`src/rtl/rotator_scheduler.sv`:
```
`timescale 1ns/1ps
// rotator_scheduler
// Two-requester round-robin front end for an external single-step rotator.
// One command is in flight at a time: it is accepted in IDLE, loaded into the
// rotator in LOAD, stepped in ROT until the step count reaches the requested
// amount, and then held in RESP until the consumer takes the result.
module rotator_scheduler #(
    parameter int W     = 8,
    parameter int AMT_W = 3
) (
    input  logic             clk,
    input  logic             rst_n,
    // requester 0
    input  logic             req0_valid,
    output logic             req0_ready,
    input  logic [W-1:0]     req0_data,
    input  logic             req0_dir,
    input  logic [AMT_W-1:0] req0_amt,
    // requester 1
    input  logic             req1_valid,
    output logic             req1_ready,
    input  logic [W-1:0]     req1_data,
    input  logic             req1_dir,
    input  logic [AMT_W-1:0] req1_amt,
    // rotator datapath
    output logic             rot_load,
    output logic             rot_dir,
    output logic [W-1:0]     rot_data,
    input  logic [W-1:0]     rot_q,
    // response
    output logic             rsp_valid,
    input  logic             rsp_ready,
    output logic [W-1:0]     rsp_data,
    output logic             rsp_id,
    output logic             busy
);

    typedef enum logic [1:0] {
        S_IDLE = 2'd0,
        S_LOAD = 2'd1,
        S_ROT  = 2'd2,
        S_RESP = 2'd3
    } state_t;

    state_t             state_q, state_d;
    // 1 means requester 1 was granted most recently, so requester 0 wins a tie
    logic               last_q, last_d;
    logic [AMT_W-1:0]   cnt_q, cnt_d;
    logic [AMT_W-1:0]   amt_q, amt_d;
    logic               id_q, id_d;
    logic [W-1:0]       rot_data_q, rot_data_d;
    logic               rot_dir_q, rot_dir_d;
    logic               rot_load_q, rot_load_d;
    logic               rsp_valid_q, rsp_valid_d;
    logic [W-1:0]       rsp_data_q, rsp_data_d;
    logic               rsp_id_q, rsp_id_d;
    logic               busy_q, busy_d;

    logic               gnt0_s, gnt1_s, hs_s;

    // Grant decision: only in IDLE, only from valids and the last-grant pointer.
    always_comb begin
        gnt0_s = 1'b0;
        gnt1_s = 1'b0;
        if (state_q == S_IDLE) begin
            if (req0_valid && req1_valid) begin
                if (last_q) begin
                    gnt0_s = 1'b1;
                end else begin
                    gnt1_s = 1'b1;
                end
            end else if (req0_valid) begin
                gnt0_s = 1'b1;
            end else if (req1_valid) begin
                gnt1_s = 1'b1;
            end else begin
                gnt0_s = 1'b0;
                gnt1_s = 1'b0;
            end
        end else begin
            gnt0_s = 1'b0;
            gnt1_s = 1'b0;
        end
    end

    // A grant is only ever raised toward a valid requester, so grant == handshake.
    assign hs_s       = gnt0_s | gnt1_s;
    assign req0_ready = gnt0_s;
    assign req1_ready = gnt1_s;

    // Next-state and registered-output computation for the command FSM.
    always_comb begin
        state_d     = state_q;
        last_d      = last_q;
        cnt_d       = cnt_q;
        amt_d       = amt_q;
        id_d        = id_q;
        rot_data_d  = rot_data_q;
        rot_dir_d   = rot_dir_q;
        rsp_valid_d = rsp_valid_q;
        rsp_data_d  = rsp_data_q;
        rsp_id_d    = rsp_id_q;

        case (state_q)
            S_IDLE: begin
                cnt_d = {AMT_W{1'b0}};
                if (hs_s) begin
                    state_d = S_LOAD;
                    last_d  = gnt1_s;
                    id_d    = gnt1_s;
                    if (gnt1_s) begin
                        rot_data_d = req1_data;
                        rot_dir_d  = req1_dir;
                        amt_d      = req1_amt;
                    end else begin
                        rot_data_d = req0_data;
                        rot_dir_d  = req0_dir;
                        amt_d      = req0_amt;
                    end
                end else begin
                    state_d = S_IDLE;
                end
            end
            S_LOAD: begin
                // rotator takes rot_data on the edge closing this cycle
                state_d = S_ROT;
                cnt_d   = {AMT_W{1'b0}};
            end
            S_ROT: begin
                // rot_q holds the operand rotated cnt_q steps during this cycle
                if (cnt_q == amt_q) begin
                    state_d     = S_RESP;
                    rsp_valid_d = 1'b1;
                    rsp_data_d  = rot_q;
                    rsp_id_d    = id_q;
                end else begin
                    cnt_d = cnt_q + AMT_W'(1);
                end
            end
            S_RESP: begin
                if (rsp_ready) begin
                    state_d     = S_IDLE;
                    rsp_valid_d = 1'b0;
                end else begin
                    state_d = S_RESP;
                end
            end
            default: begin
                state_d     = S_IDLE;
                rsp_valid_d = 1'b0;
                cnt_d       = {AMT_W{1'b0}};
            end
        endcase

        // strobe and busy are registered copies of the upcoming state
        rot_load_d = (state_d == S_LOAD);
        busy_d     = (state_d != S_IDLE);
    end

    // State and output registers; reset also restores the tie-break pointer.
    always_ff @(posedge clk or negedge rst_n) begin
        if (!rst_n) begin
            state_q     <= S_IDLE;
            last_q      <= 1'b1;
            cnt_q       <= {AMT_W{1'b0}};
            amt_q       <= {AMT_W{1'b0}};
            id_q        <= 1'b0;
            rot_data_q  <= {W{1'b0}};
            rot_dir_q   <= 1'b0;
            rot_load_q  <= 1'b0;
            rsp_valid_q <= 1'b0;
            rsp_data_q  <= {W{1'b0}};
            rsp_id_q    <= 1'b0;
            busy_q      <= 1'b0;
        end else begin
            state_q     <= state_d;
            last_q      <= last_d;
            cnt_q       <= cnt_d;
            amt_q       <= amt_d;
            id_q        <= id_d;
            rot_data_q  <= rot_data_d;
            rot_dir_q   <= rot_dir_d;
            rot_load_q  <= rot_load_d;
            rsp_valid_q <= rsp_valid_d;
            rsp_data_q  <= rsp_data_d;
            rsp_id_q    <= rsp_id_d;
            busy_q      <= busy_d;
        end
    end

    assign rot_load  = rot_load_q;
    assign rot_dir   = rot_dir_q;
    assign rot_data  = rot_data_q;
    assign rsp_valid = rsp_valid_q;
    assign rsp_data  = rsp_data_q;
    assign rsp_id    = rsp_id_q;
    assign busy      = busy_q;

endmodule

```
`config.mk`:
```
export PLATFORM = ihp-sg13g2
export DESIGN_NAME = rotator_scheduler
export DESIGN_NICKNAME = d
export VERILOG_FILES = /design/src/rtl/rotator_scheduler.sv
export SDC_FILE = /design/constraint.sdc
export NUM_CORES = 1
export LEC_CHECK = 0
export ABC_AREA = 1
export BUFFER_PORTS_ARGS = -buffer_cell sg13g2_buf_4
export CORE_ASPECT_RATIO = 0.8
export CORE_MARGIN = 22
export CORE_UTILIZATION = 54
export CTS_CLUSTER_SIZE = 5
export DETAILED_ROUTE_END_ITERATION = 6
export PLACE_DENSITY_LB_ADDON = 0.2
export RECOVER_POWER = 100
export SLEW_MARGIN = 20
export SYNTH_ARGS = -nofsm -noshare
export SYNTH_HDL_FRONTEND = slang
export SYNTH_SLANG_ARGS = --single-unit
```
`constraint.sdc`:
```
create_clock -name clk -period 1.79 [get_ports clk]
set_clock_uncertainty 0.1 [all_clocks]
set_input_delay 0.179 -clock clk [delete_from_list [all_inputs] [get_ports clk]]
set_output_delay 0.179 -clock clk [all_outputs]
set_load 0.02 [all_outputs]
```
==> results of run 1 <==
==> power breakdown <==
part	internal (mW)	total [mW]	switching, mW
clock	0.185	0.338	0.154
combinational	0.325	0.868	0.543
sequential	1.40	1.53	0.139
total	1.90	2.74	0.836
==> cell families (layout without fill, tap and decap cells) <==
group / after synthesis / in the layout / share of synthesized area [%]
compound gates: 13 / 13 / 4.23
xor+xnor: 4 / 4 / 2.08
buf+inv: 26 / 100 / 7.17
flops: 31 / 31 / 54.5
simple gates: 98 / 98 / 32.0
==> placed cells by master (no fill, tap or decap), drive strengths merged <==
cell | Yosys | routed
nor2b | 1 | 1
xor2 | 3 | 3
xnor2 | 1 | 1
nand3b | 13 | 13
a21oi | 1 | 1
nand2b | 12 | 12
nand3 | 18 | 18
o21ai | 12 | 12
inv | 19 | 20
nor3 | 1 | 1
nand2 | 48 | 48
dfrbpq | 31 | 31
buf | 7 | 80
nor2 | 5 | 5
==> through the flow <==
step	std cells	hold WS, ns	utilization, %
floorplan	172	0.176	-
global placement	236	0.181	75.0
detailed placement	236	0.185	75.0
CTS	246	0.0273	77.8
global route	246	0.0204	73.9
finish	246	0.0349	73.9
==> per-layer routing <==
layer / GRT usage (%) / wire, um / vias up
Metal3: 9.19 / 2520 / 47
Metal1: - / - / 721
Metal5: 0 / 0 / -
Metal4: 0 / 214 / 0
Metal2: 19.1 / 3580 / 654
==> critical path, cell delays in order, from the launching register on <==
cell      delay (ns)
dfrbpq_1        0.23
nor3_2          0.23
nand2_2         0.18
buf_1           0.19
inv_1           0.07
buf_1           0.13
==> worst paths after layout <==
check	end	cells past startpoint	slack, ns	from
max	req1_ready	5	0.26	state_q[1]
min	rsp_data[2]	3	0.03	rot_q[2]
min reg2reg	rsp_data[2]	2	0.19	rsp_data[2]
min in group asynchronous	rsp_data[4]	1	0.19	rst_n
max in group asynchronous	cnt_q[0]	2	1.11	rst_n
max reg2reg	amt_q[0]	7	0.32	state_q[1]
==> sequential cells by signal (all words and copies together), names as in the netlist <==
signal	count
rot_load	1
amt_q	3
rsp_valid	1
state_q	2
rsp_data	8
rsp_id	1
rot_dir	1
id_q	1
rot_data	8
last_q	1
busy	1
cnt_q	3
==> cell type report <==
| type | count | area, um2 | share of cell area, % |
|---|---|---|---|
| Clock buffer | 9 | 131 | 3.65 |
| Clock inverter | 1 | 5.44 | 0.152 |
| Inverter | 19 | 109 | 3.04 |
| Multi-Input combinational cell | 115 | 1050 | 29.3 |
| Sequential cell | 31 | 1520 | 42.4 |
| Timing Repair Buffer | 71 | 769 | 21.5 |
==> out/qor_table.md, run 1 <==
| Result | Value | Unit |
|:---|:---|:---|
| Startpoint Class | flip-flop | - |
| Clock tree from TritonCTS | built | - |
| Worst-case headroom to the max-slew limit | 90.6 | % |
| Unrepaired setup endpoints after global routing | no | - |
| Pwr/cell area | 765 | mW/mm2 |
| Die width | 124 | um |
| Number of max-cap violations | 0 | - |
| Area share of the largest cell type after synthesis | 54.5 | % |
| Half-perimeter wire length after placement | 5250 | um |
| Total nets after synthesis | 209 | - |
| Final count of hold timing violations | 0 | - |
| Placer congestion estimate | 0.534 | - |
| Tightest Pin Transition | 0.237 | ns |
| Number of buffers inserted during clock tree synthesis | 9 | - |
| Hold crit path type | primary input to flip-flop | - |
| Total vias in the final route | 1,422 | - |
| Ratio of cells with drive above 1 in the final layout | 21.5 | % |
| Fmax | 654 | MHz |
| Outcome | finished, final reports clean | - |
| Initial Utilization | 57.4 | % |
| Ports | 60 | - |
| List of most frequent post-synthesis cells | nand2_1, dfrbpq_1, inv_1, nand3_1, nand3b_1 | - |
| Hold buffer count at CTS | 0 | - |
| Relative area change from synthesis to final layout | 28.6 | % |
| Flip-flop cell with the highest count after synthesis | dfrbpq_1 | - |
| Number of violations reported at the end of detailed-routing iteration 0 | 65 | - |
| DRC | 0 | - |
| Top cell type by total area after synthesis | dfrbpq_1 | - |
| Setup WS pre-CTS | 0.398 | ns |
| Final max-slew violation count | 0 | - |
| Setup slack of the critical path after layout | 0.261 | ns |
| Antenna Violating Nets Remaining | 0 | - |
| Total Neg Setup Slack | 0 | ns |
| Post-route minimum period | 1.53 | ns |
| Floorplan core area | 0.00485 | mm2 |
| Clock Latency Late Sink | 0.22 | ns |
| Cell count after synthesis | 172 | - |
| Distinct cell type count after synthesis | 18 | - |
| Flop and latch count out of synthesis | 31 | - |
| Final setup viols | 0 | - |
| Initial antenna violation count | 0 | - |
| Setup CP Type | flip-flop to output pin | - |
| Vias per Instance | 5.78 | - |
| Sequential fraction of the synthesis area | 54.5 | % |
| Clock Tree Root | buf_4 | - |
| Number of H-tree levels | 3 | - |
| First-pass GRT wire length | 9970 | um |
| Post-cts resize count | 0 | - |
| Number of filler instances in the final layout | 239 | - |
| Sink count of the clock tree | 31 | - |
| Bufs on Longest Clock Path | 2 | - |
| Avg Inst Size Synth | 16.2 | um2 |
| Detailed Routing Iterations Pass 1 | 4 | - |
| Static leakage power | 99.8 | nW |
| Die boundary height | 108 | um |
| DP Area | 0.00364 | mm2 |
| Data arrival time of the critical path | 1.25 | ns |
| Most used standard cell by instance count after synthesis | nand2_1 | - |
| Yosys Warn Count | 1 | - |
| Final worst path period share | 85.4 | % |
| Pins over their fanout limit | 0 | - |
| Overall overflow remaining after global route | 0 | - |
| Overall power consumption | 2.74 | mW |
| Clock Pin Slew Worst Setup and Hold Paths | 0.04 | ns |
| Largest net degree at the start of global routing | 9 | - |
| Maximum vdd drop | 6.28 | mV |
| Critical Path Sink Type | output pin | - |
| Number of buffers inserted by post-CTS setup repair | 0 | - |
| Number of global-route vias before repair | 1,415 | - |
| Well Taps | 0 | - |
| Fin nets | 284 | - |
| Dominant cells by area after synthesis | dfrbpq_1, nand2_1, nand3b_1 | - |
| Data required, critical path | 1.51 | ns |
| Critical-path maximum fanout | 8 | - |
| Combined global-route utilization of all metal layers | 6.77 | % |
| Wire per inst | 25.7 | um |
| Number of I/O port buffers | 59 | - |
| Diodes inserted | 0 | - |
| Design Area, Final | 0.00358 | mm2 |
| Combined area of all synthesized cells | 0.00279 | mm2 |
| Final Routed Wirelength | 6320 | um |
| Die Footprint | 0.0135 | mm2 |
| Count of standard-cell rows | 16 | - |
Power figures use the tool's default switching activity.
==> inputs of run 2 (changes only) <==
--- a/config.mk
+++ b/config.mk
@@ -9,7 +9,8 @@
 export BUFFER_PORTS_ARGS = -buffer_cell sg13g2_buf_4
 export CORE_ASPECT_RATIO = 0.8
 export CORE_MARGIN = 22
-export CORE_UTILIZATION = 54
+export CORE_UTILIZATION = 56
+export CTS_BUF_LIST = sg13g2_buf_4 sg13g2_buf_8
 export CTS_CLUSTER_SIZE = 5
 export DETAILED_ROUTE_END_ITERATION = 6
 export PLACE_DENSITY_LB_ADDON = 0.2
==> run 2 against run 1 <==
Count of clock-buffer cells in the layout did not move. Combinational power shrank 0.6%. Design area about the same. Non-clock buffer count grew 2. Register-to-register slack better by 0.08 ns. Setup slack better by 0.072 ns. Critical path depth did not move. Routed wire length shrank 0.97%. Critical path type unchanged. Critical endpoint unchanged. Largest cell class unchanged. Largest power group unchanged.
==> out/qor_table.md, run 2 (synthesized netlist as in run 1, its figures left out) <==
| Result | Value | Unit |
|:---|:---|:---|
| Cell Count Post-Placement | 238 | - |
| Clock Latency Late Sink | 0.22 | ns |
| Worst-case headroom to the max-slew limit | 90.7 | % |
| Total vias in the final route | 1,363 | - |
| Design Area, Final | 0.00358 | mm2 |
| Number of H-tree levels | 3 | - |
| CP most frequent cell | buf_1 | - |
| Tightest Pin Transition | 0.234 | ns |
| Hold crit path type | primary input to flip-flop | - |
| Finished Layout Cells | 248 | - |
| Final Routed Wirelength | 6260 | um |
| Clock tree from TritonCTS | built | - |
| Number of I/O port buffers | 59 | - |
| Fmax | 686 | MHz |
| Critical-path maximum fanout | 8 | - |
| Unrepaired setup endpoints after global routing | no | - |
| Number of violations reported at the end of detailed-routing iteration 0 | 62 | - |
| Wire per inst | 25.2 | um |
| Largest net degree at the start of global routing | 9 | - |
| Floorplan core area | 0.00476 | mm2 |
| Vias per Instance | 5.50 | - |
| Overall overflow remaining after global route | 0 | - |
| Final worst path period share | 81.4 | % |
| Ports | 60 | - |
| Setup CP Type | flip-flop to output pin | - |
| Top Family by Delay on Critical Path | buffers and inverters | - |
| Post-cts resize count | 0 | - |
| Setup WS pre-CTS | 0.482 | ns |
| Number of buffers inserted during clock tree synthesis | 9 | - |
| Clock Tree Root | buf_4 | - |
| Pins over their fanout limit | 0 | - |
| Antenna Violating Nets Remaining | 0 | - |
| First-pass GRT wire length | 10,000 | um |
| Most frequent cells in the layout | nand2_1, buf_4, buf_1, dfrbpq_1, inv_1 | - |
| Final count of hold timing violations | 0 | - |
| Sink count of the clock tree | 31 | - |
| Initial antenna violation count | 0 | - |
| Detailed Routing Iterations Pass 1 | 4 | - |
| Clock Pin Slew Worst Setup and Hold Paths | 0.04 | ns |
| Initial Utilization | 58.5 | % |
| Half-perimeter wire length after placement | 5030 | um |
| Ratio of cells with drive above 1 in the final layout | 19.8 | % |
| Data arrival time of the critical path | 1.18 | ns |
| Die boundary height | 107 | um |
| Number of global-route vias before repair | 1,505 | - |
| Maximum vdd drop | 5.79 | mV |
| Hold buffer count at CTS | 0 | - |
| Well Taps | 0 | - |
| Cell with the largest stage delay on the worst path | dfrbpq_1 | - |
| Cell Chain, Critical Path | nor3_2 > nand2_1 > buf_1 > inv_1 > buf_1 | - |
| Final setup viols | 0 | - |
| Total Neg Setup Slack | 0 | ns |
| Highest cell delay on the worst timing path | 0.24 | ns |
| DRC | 0 | - |
| Die Footprint | 0.0132 | mm2 |
| Number of buffers inserted by post-CTS setup repair | 0 | - |
| DP Area | 0.00365 | mm2 |
| Static leakage power | 101 | nW |
| Data required, critical path | 1.51 | ns |
| Pwr/cell area | 763 | mW/mm2 |
| R2R cell count | 7 | - |
| Combined global-route utilization of all metal layers | 7.11 | % |
| Placer congestion estimate | 0.551 | - |
| Post-route minimum period | 1.46 | ns |
| Fin nets | 286 | - |
| Startpoint Class | flip-flop | - |
| Count of standard-cell rows | 16 | - |
| Diodes inserted | 0 | - |
| Final max-slew violation count | 0 | - |
| Number of instances on the worst hold path | 3 | - |
| Setup slack of the critical path after layout | 0.333 | ns |
| Relative area change from synthesis to final layout | 28.5 | % |
| Critical Path Sink Type | output pin | - |
| Bufs on Longest Clock Path | 2 | - |
| Die width | 123 | um |
| Number of max-cap violations | 0 | - |
| Outcome | finished, final reports clean | - |
| Number of logic stages on the critical path including buffering | 5 | - |
| Count of buffer and inverter cells on the critical path | 3 | - |
==> run 2: cell types whose count changed in the layout (fill, tap and decap cells not counted), sizes merged <==
| cell | delta |
|---|---|
| buf | +2 |
==> run 2: metrics by stage <==
step                util, %  power [mW]  hold slack [ns]
finish                 75.2        2.73           0.0310
global route           75.2        2.89           0.0247
CTS                    79.6        2.92           0.0233
detailed placement     76.7        2.57            0.187
global placement       76.7        2.51            0.180
floorplan                 -        2.12            0.176
==> run 2: worst register-to-register path: stages (launching register included) <==
cell	delay (ns)
dfrbpq_1	0.24
nor3_2	0.24
nand2_1	0.12
nand2_1	0.15
inv_1	0.16
buf_1	0.16
nand2_1	0.07
nand2_1	0.05
==> run 2: power breakdown <==
part	internal, mW	switching, mW
sequential	1.39	0.128
clock	0.185	0.159
combinational	0.323	0.539
==> run 2: layout make-up <==
cell class | instances | area [um2]
timing repair buffer | 73 | 784
multi-input combinational | 115 | 1040
sequential | 31 | 1520
fill | 205 | 1180
clock buffer | 9 | 131
clock inverter | 1 | 5.44
inverter | 19 | 103
==> run 2: routing by layer <==
| layer | wire length [um] | up-vias | GRT usage [%] | share of wire, % |
|---|---|---|---|---|
| Metal1 | - | 722 | - | - |
| Metal2 | 3610 | 604 | 20.6 | 58 |
| Metal3 | 2460 | 35 | 9.46 | 39 |
| Metal4 | 170 | 2 | 0.227 | 2.7 |
| Metal5 | 13 | - | 0 | 0.21 |
==> run 2: final timing paths <==
kind / slack (ns) / startpoint / end
max: 0.33 / state_q[1] / req1_ready
min: 0.03 / rot_q[4] / rsp_data[4]
max reg2reg: 0.40 / state_q[1] / rot_data[3]
min reg2reg: 0.19 / rsp_data[1] / rsp_data[1]
max in group asynchronous: 0.92 / rst_n / rot_data[3]
min in group asynchronous: 0.18 / rst_n / rsp_id
==> inputs of run 3 (changes only) <==
--- a/config.mk
+++ b/config.mk
@@ -5,11 +5,11 @@
 export SDC_FILE = /design/constraint.sdc
 export NUM_CORES = 1
 export LEC_CHECK = 0
-export ABC_AREA = 1
+export ABC_AREA = 0
 export BUFFER_PORTS_ARGS = -buffer_cell sg13g2_buf_4
 export CORE_ASPECT_RATIO = 0.8
 export CORE_MARGIN = 22
-export CORE_UTILIZATION = 56
+export CORE_UTILIZATION = 45
 export CTS_BUF_LIST = sg13g2_buf_4 sg13g2_buf_8
 export CTS_CLUSTER_SIZE = 5
 export DETAILED_ROUTE_END_ITERATION = 6
==> constraint.sdc (replaced) <==
create_clock -name clk -period 1.2 [get_ports clk]
set_clock_uncertainty 0.1 [all_clocks]
set_input_delay 0.12 -clock clk [delete_from_list [all_inputs] [get_ports clk]]
set_output_delay 0.12 -clock clk [all_outputs]
set_load 0.02 [all_outputs]
==> run 3 against run 2 <==
Hold slack worse by 0.020 ns. Highest routed layer is now Metal4. Die area is 7.4% higher. Critical path depth is 1 lower. Flip-flop and latch count stayed put. First-iteration DRC count is 1.6% higher. Clock power is 49% higher. Sequential power is 45% higher. Total power is 46% higher. Utilization is 3.0 points lower. Routed wire length is 0.37% lower. Critical endpoint unchanged. Final cell count is 2.4% lower. Combinational power is 47% higher.
==> out/qor_table.md, run 3 <==
| Result | Value | Unit |
|:---|:---|:---|
| Outcome | finished, final reports clean | - |
| Number of buffers inserted during clock tree synthesis | 9 | - |
| Number of H-tree levels | 3 | - |
| Routing usage on Metal3 | 8.40 | % |
| Number of instances on the worst hold path | 3 | - |
| Static leakage power | 130 | nW |
| Count of standard-cell rows | 17 | - |
| Hold crit path type | primary input to flip-flop | - |
| Final max-slew violation count | 0 | - |
| Combined area of all synthesized cells | 0.00251 | mm2 |
| Setup slack of the critical path after layout | 0.0905 | ns |
| Setup CP Type | flip-flop to output pin | - |
| Worst hold margin | 0.0113 | ns |
| Hold Startpoint | req1_dir | - |
| Ports | 60 | - |
| Number of filler instances in the final layout | 221 | - |
| Flip-flop cell with the highest count after synthesis | dfrbpq_1 | - |
| List of most frequent post-synthesis cells | dfrbpq_1, a21oi_1, inv_1 | - |
| Final worst path period share | 92.5 | % |
| Destination of the worst hold path | rot_dir | - |
| Distinct cell type count after synthesis | 22 | - |
| Post-route minimum period | 1.11 | ns |
| Diodes inserted | 0 | - |
| Final count of hold timing violations | 0 | - |
| Area of all sequential standard cells | 0.00152 | mm2 |
| Total nets after synthesis | 171 | - |
| Startpoint Class | flip-flop | - |
| Metal2 routed wirelength after detailed routing | 3950 | um |
| Critical-path maximum fanout | 8 | - |
| Data required, critical path | 0.98 | ns |
| Flop and latch count out of synthesis | 31 | - |
| Setup WS pre-CTS | 0.0550 | ns |
| R2R Path End | rsp_data[2] | - |
| Number of max-cap violations | 0 | - |
| Fin nets | 280 | - |
| Worst-case headroom to the max-slew limit | 90.4 | % |
| WL Metal4 | 79 | um |
| Final setup viols | 0 | - |
| Setup slack on the worst flop-to-flop path | 0.10 | ns |
| Worst flop-to-flop path startpoint | cnt_q[1] | - |
| DRC | 0 | - |
| Total vias in the final route | 1,303 | - |
| Dominant cells by area after synthesis | dfrbpq_1, mux2_1, a21oi_1 | - |
| Tightest Pin Transition | 0.240 | ns |
| Initial Utilization | 47.1 | % |
| Multi-input logic area | 840 | um2 |
| Global routing usage on Metal2 | 19.3 | % |
| Wire per inst | 25.8 | um |
| First-pass GRT wire length | 9920 | um |
| Critical Path Sink Type | output pin | - |
| Commonest non-fill, non-tap cell in the layout | buf_4 | - |
| Floorplan core area | 0.00534 | mm2 |
| Combined global-route utilization of all metal layers | 6.59 | % |
| Final Routed Wirelength | 6230 | um |
| Fmax | 901 | MHz |
| Number of I/O port buffers | 59 | - |
| Pwr/cell area | 1030 | mW/mm2 |
| Half-perimeter wire length after placement | 4670 | um |
| Pins over their fanout limit | 0 | - |
| R2R cell count | 5 | - |
| Number of violations reported at the end of detailed-routing iteration 0 | 63 | - |
| Relative area change from synthesis to final layout | 53.5 | % |
| Vias per Instance | 5.38 | - |
| Die boundary height | 111 | um |
| Antenna Violating Nets Remaining | 0 | - |
| Ratio of cells with drive above 1 in the final layout | 20.7 | % |
| Detailed Routing Iterations Pass 1 | 4 | - |
| Data arrival time of the critical path | 0.89 | ns |
| Clock tree from TritonCTS | built | - |
| Sink count of the clock tree | 31 | - |
| Overall overflow remaining after global route | 0 | - |
| Initial antenna violation count | 0 | - |
| Total Neg Setup Slack | 0 | ns |
| Number of global-route vias before repair | 1,422 | - |
| Most frequent cells in the layout | buf_4, buf_1, dfrbpq_1, dlygate4sd3_1, inv_1 | - |
| Clock Tree Root | buf_4 | - |
| Global-route layer with the greatest usage | Metal2 | - |
| Die width | 128 | um |
| Metal4 track utilization from global routing | 0 | % |
| Yosys Warn Count | 1 | - |
| Die Footprint | 0.0141 | mm2 |
| Avg Inst Size Synth | 18.7 | um2 |
| Area share of the largest cell type after synthesis | 60.5 | % |
| Bufs on Longest Clock Path | 2 | - |
| Cell count after synthesis | 134 | - |
| Util after Layout | 72.2 | % |
| Maximum vdd drop | 6.92 | mV |
| Clock Latency Late Sink | 0.22 | ns |
| Clock Pin Slew Worst Setup and Hold Paths | 0.04 | ns |
| Top cell type by total area after synthesis | dfrbpq_1 | - |
| Well Taps | 0 | - |
| Most used standard cell by instance count after synthesis | dfrbpq_1 | - |
| Metal3 wire len | 2200 | um |
| Sequential fraction of the synthesis area | 60.5 | % |
| Overall power consumption | 3.98 | mW |
| Unrepaired setup endpoints after global routing | no | - |
| Largest net degree at the start of global routing | 9 | - |
| Placer congestion estimate | 0.524 | - |
[run 3: cell types whose count changed after synthesis, sizes merged, moves of 8 or more]
cell	before	now
nand3	18	2
mux2	0	10
a21oi	1	17
nand2b	12	4
nand3b	13	2
nand2	48	13
a22oi	0	12
o21ai	12	4
[run 3: layer usage]
metal,share of wire [%],up-vias
Metal1,-,692
Metal2,63,593
Metal3,35,18
Metal4,1.3,0
Metal5,0,-
[run 3: critical path, stage by stage (launching register included)]
cell	delay, ns
dfrbpq_1	0.19
nor2_2	0.09
nand3_1	0.14
inv_2	0.11
buf_1	0.15
[run 3: logic make-up after synthesis]
group,after synthesis,synth area share (%)
XOR/XNOR,3,1.73
flip-flops,31,60.5
multiplexers,10,7.23
AO/OA/AOI/OAI,33,12.8
AND/OR/NAND/NOR,33,11.7
buffers and inverters,24,6.07
[run 3: what timing repair did]
item	in CTS	in global routing
hold endpoints to repair	20	1
setup endpoints to repair	0	8
hold buffers	26	1
gates resized for setup	0	2
setup buffers	0	0
[run 3: cell type report]
type / instances / share of cell area [%]
Timing Repair Buffer: 104 / 32.7
Sequential cell: 31 / 39.4
Clock inverter: 1 / 0.141
Multi-Input combinational cell: 79 / 21.8
Clock buffer: 9 / 3.39
Inverter: 18 / 2.59
[run 3: metrics by stage]
stage               instance area [um2]  std cells
floorplan                          2510        134
global placement                   3460        205
detailed placement                 3460        205
CTS                                4020        241
global route                       3850        242
finish                             3850        242
[run 3: report_power, final]
group	internal, mW	switching (mW)	total (mW)
Combinational	0.581	0.690	1.27
Sequential	2.04	0.159	2.20
Clock	0.276	0.235	0.511
Total	2.89	1.08	3.98
[run 3: worst max-delay path by stage]
stage               cells after the start        from  slack [ns]           to
finish                                  4  state_q[1]        0.09   req1_ready
global route                            5    cnt_q[1]        0.01  rsp_data[7]
CTS                                     5    cnt_q[1]        0.03  rsp_data[7]
detailed placement                      5    cnt_q[1]        0.06  rsp_data[6]
global placement                        5    cnt_q[1]         0.1  rsp_data[7]
floorplan                               5    cnt_q[1]        0.12  rsp_data[0]
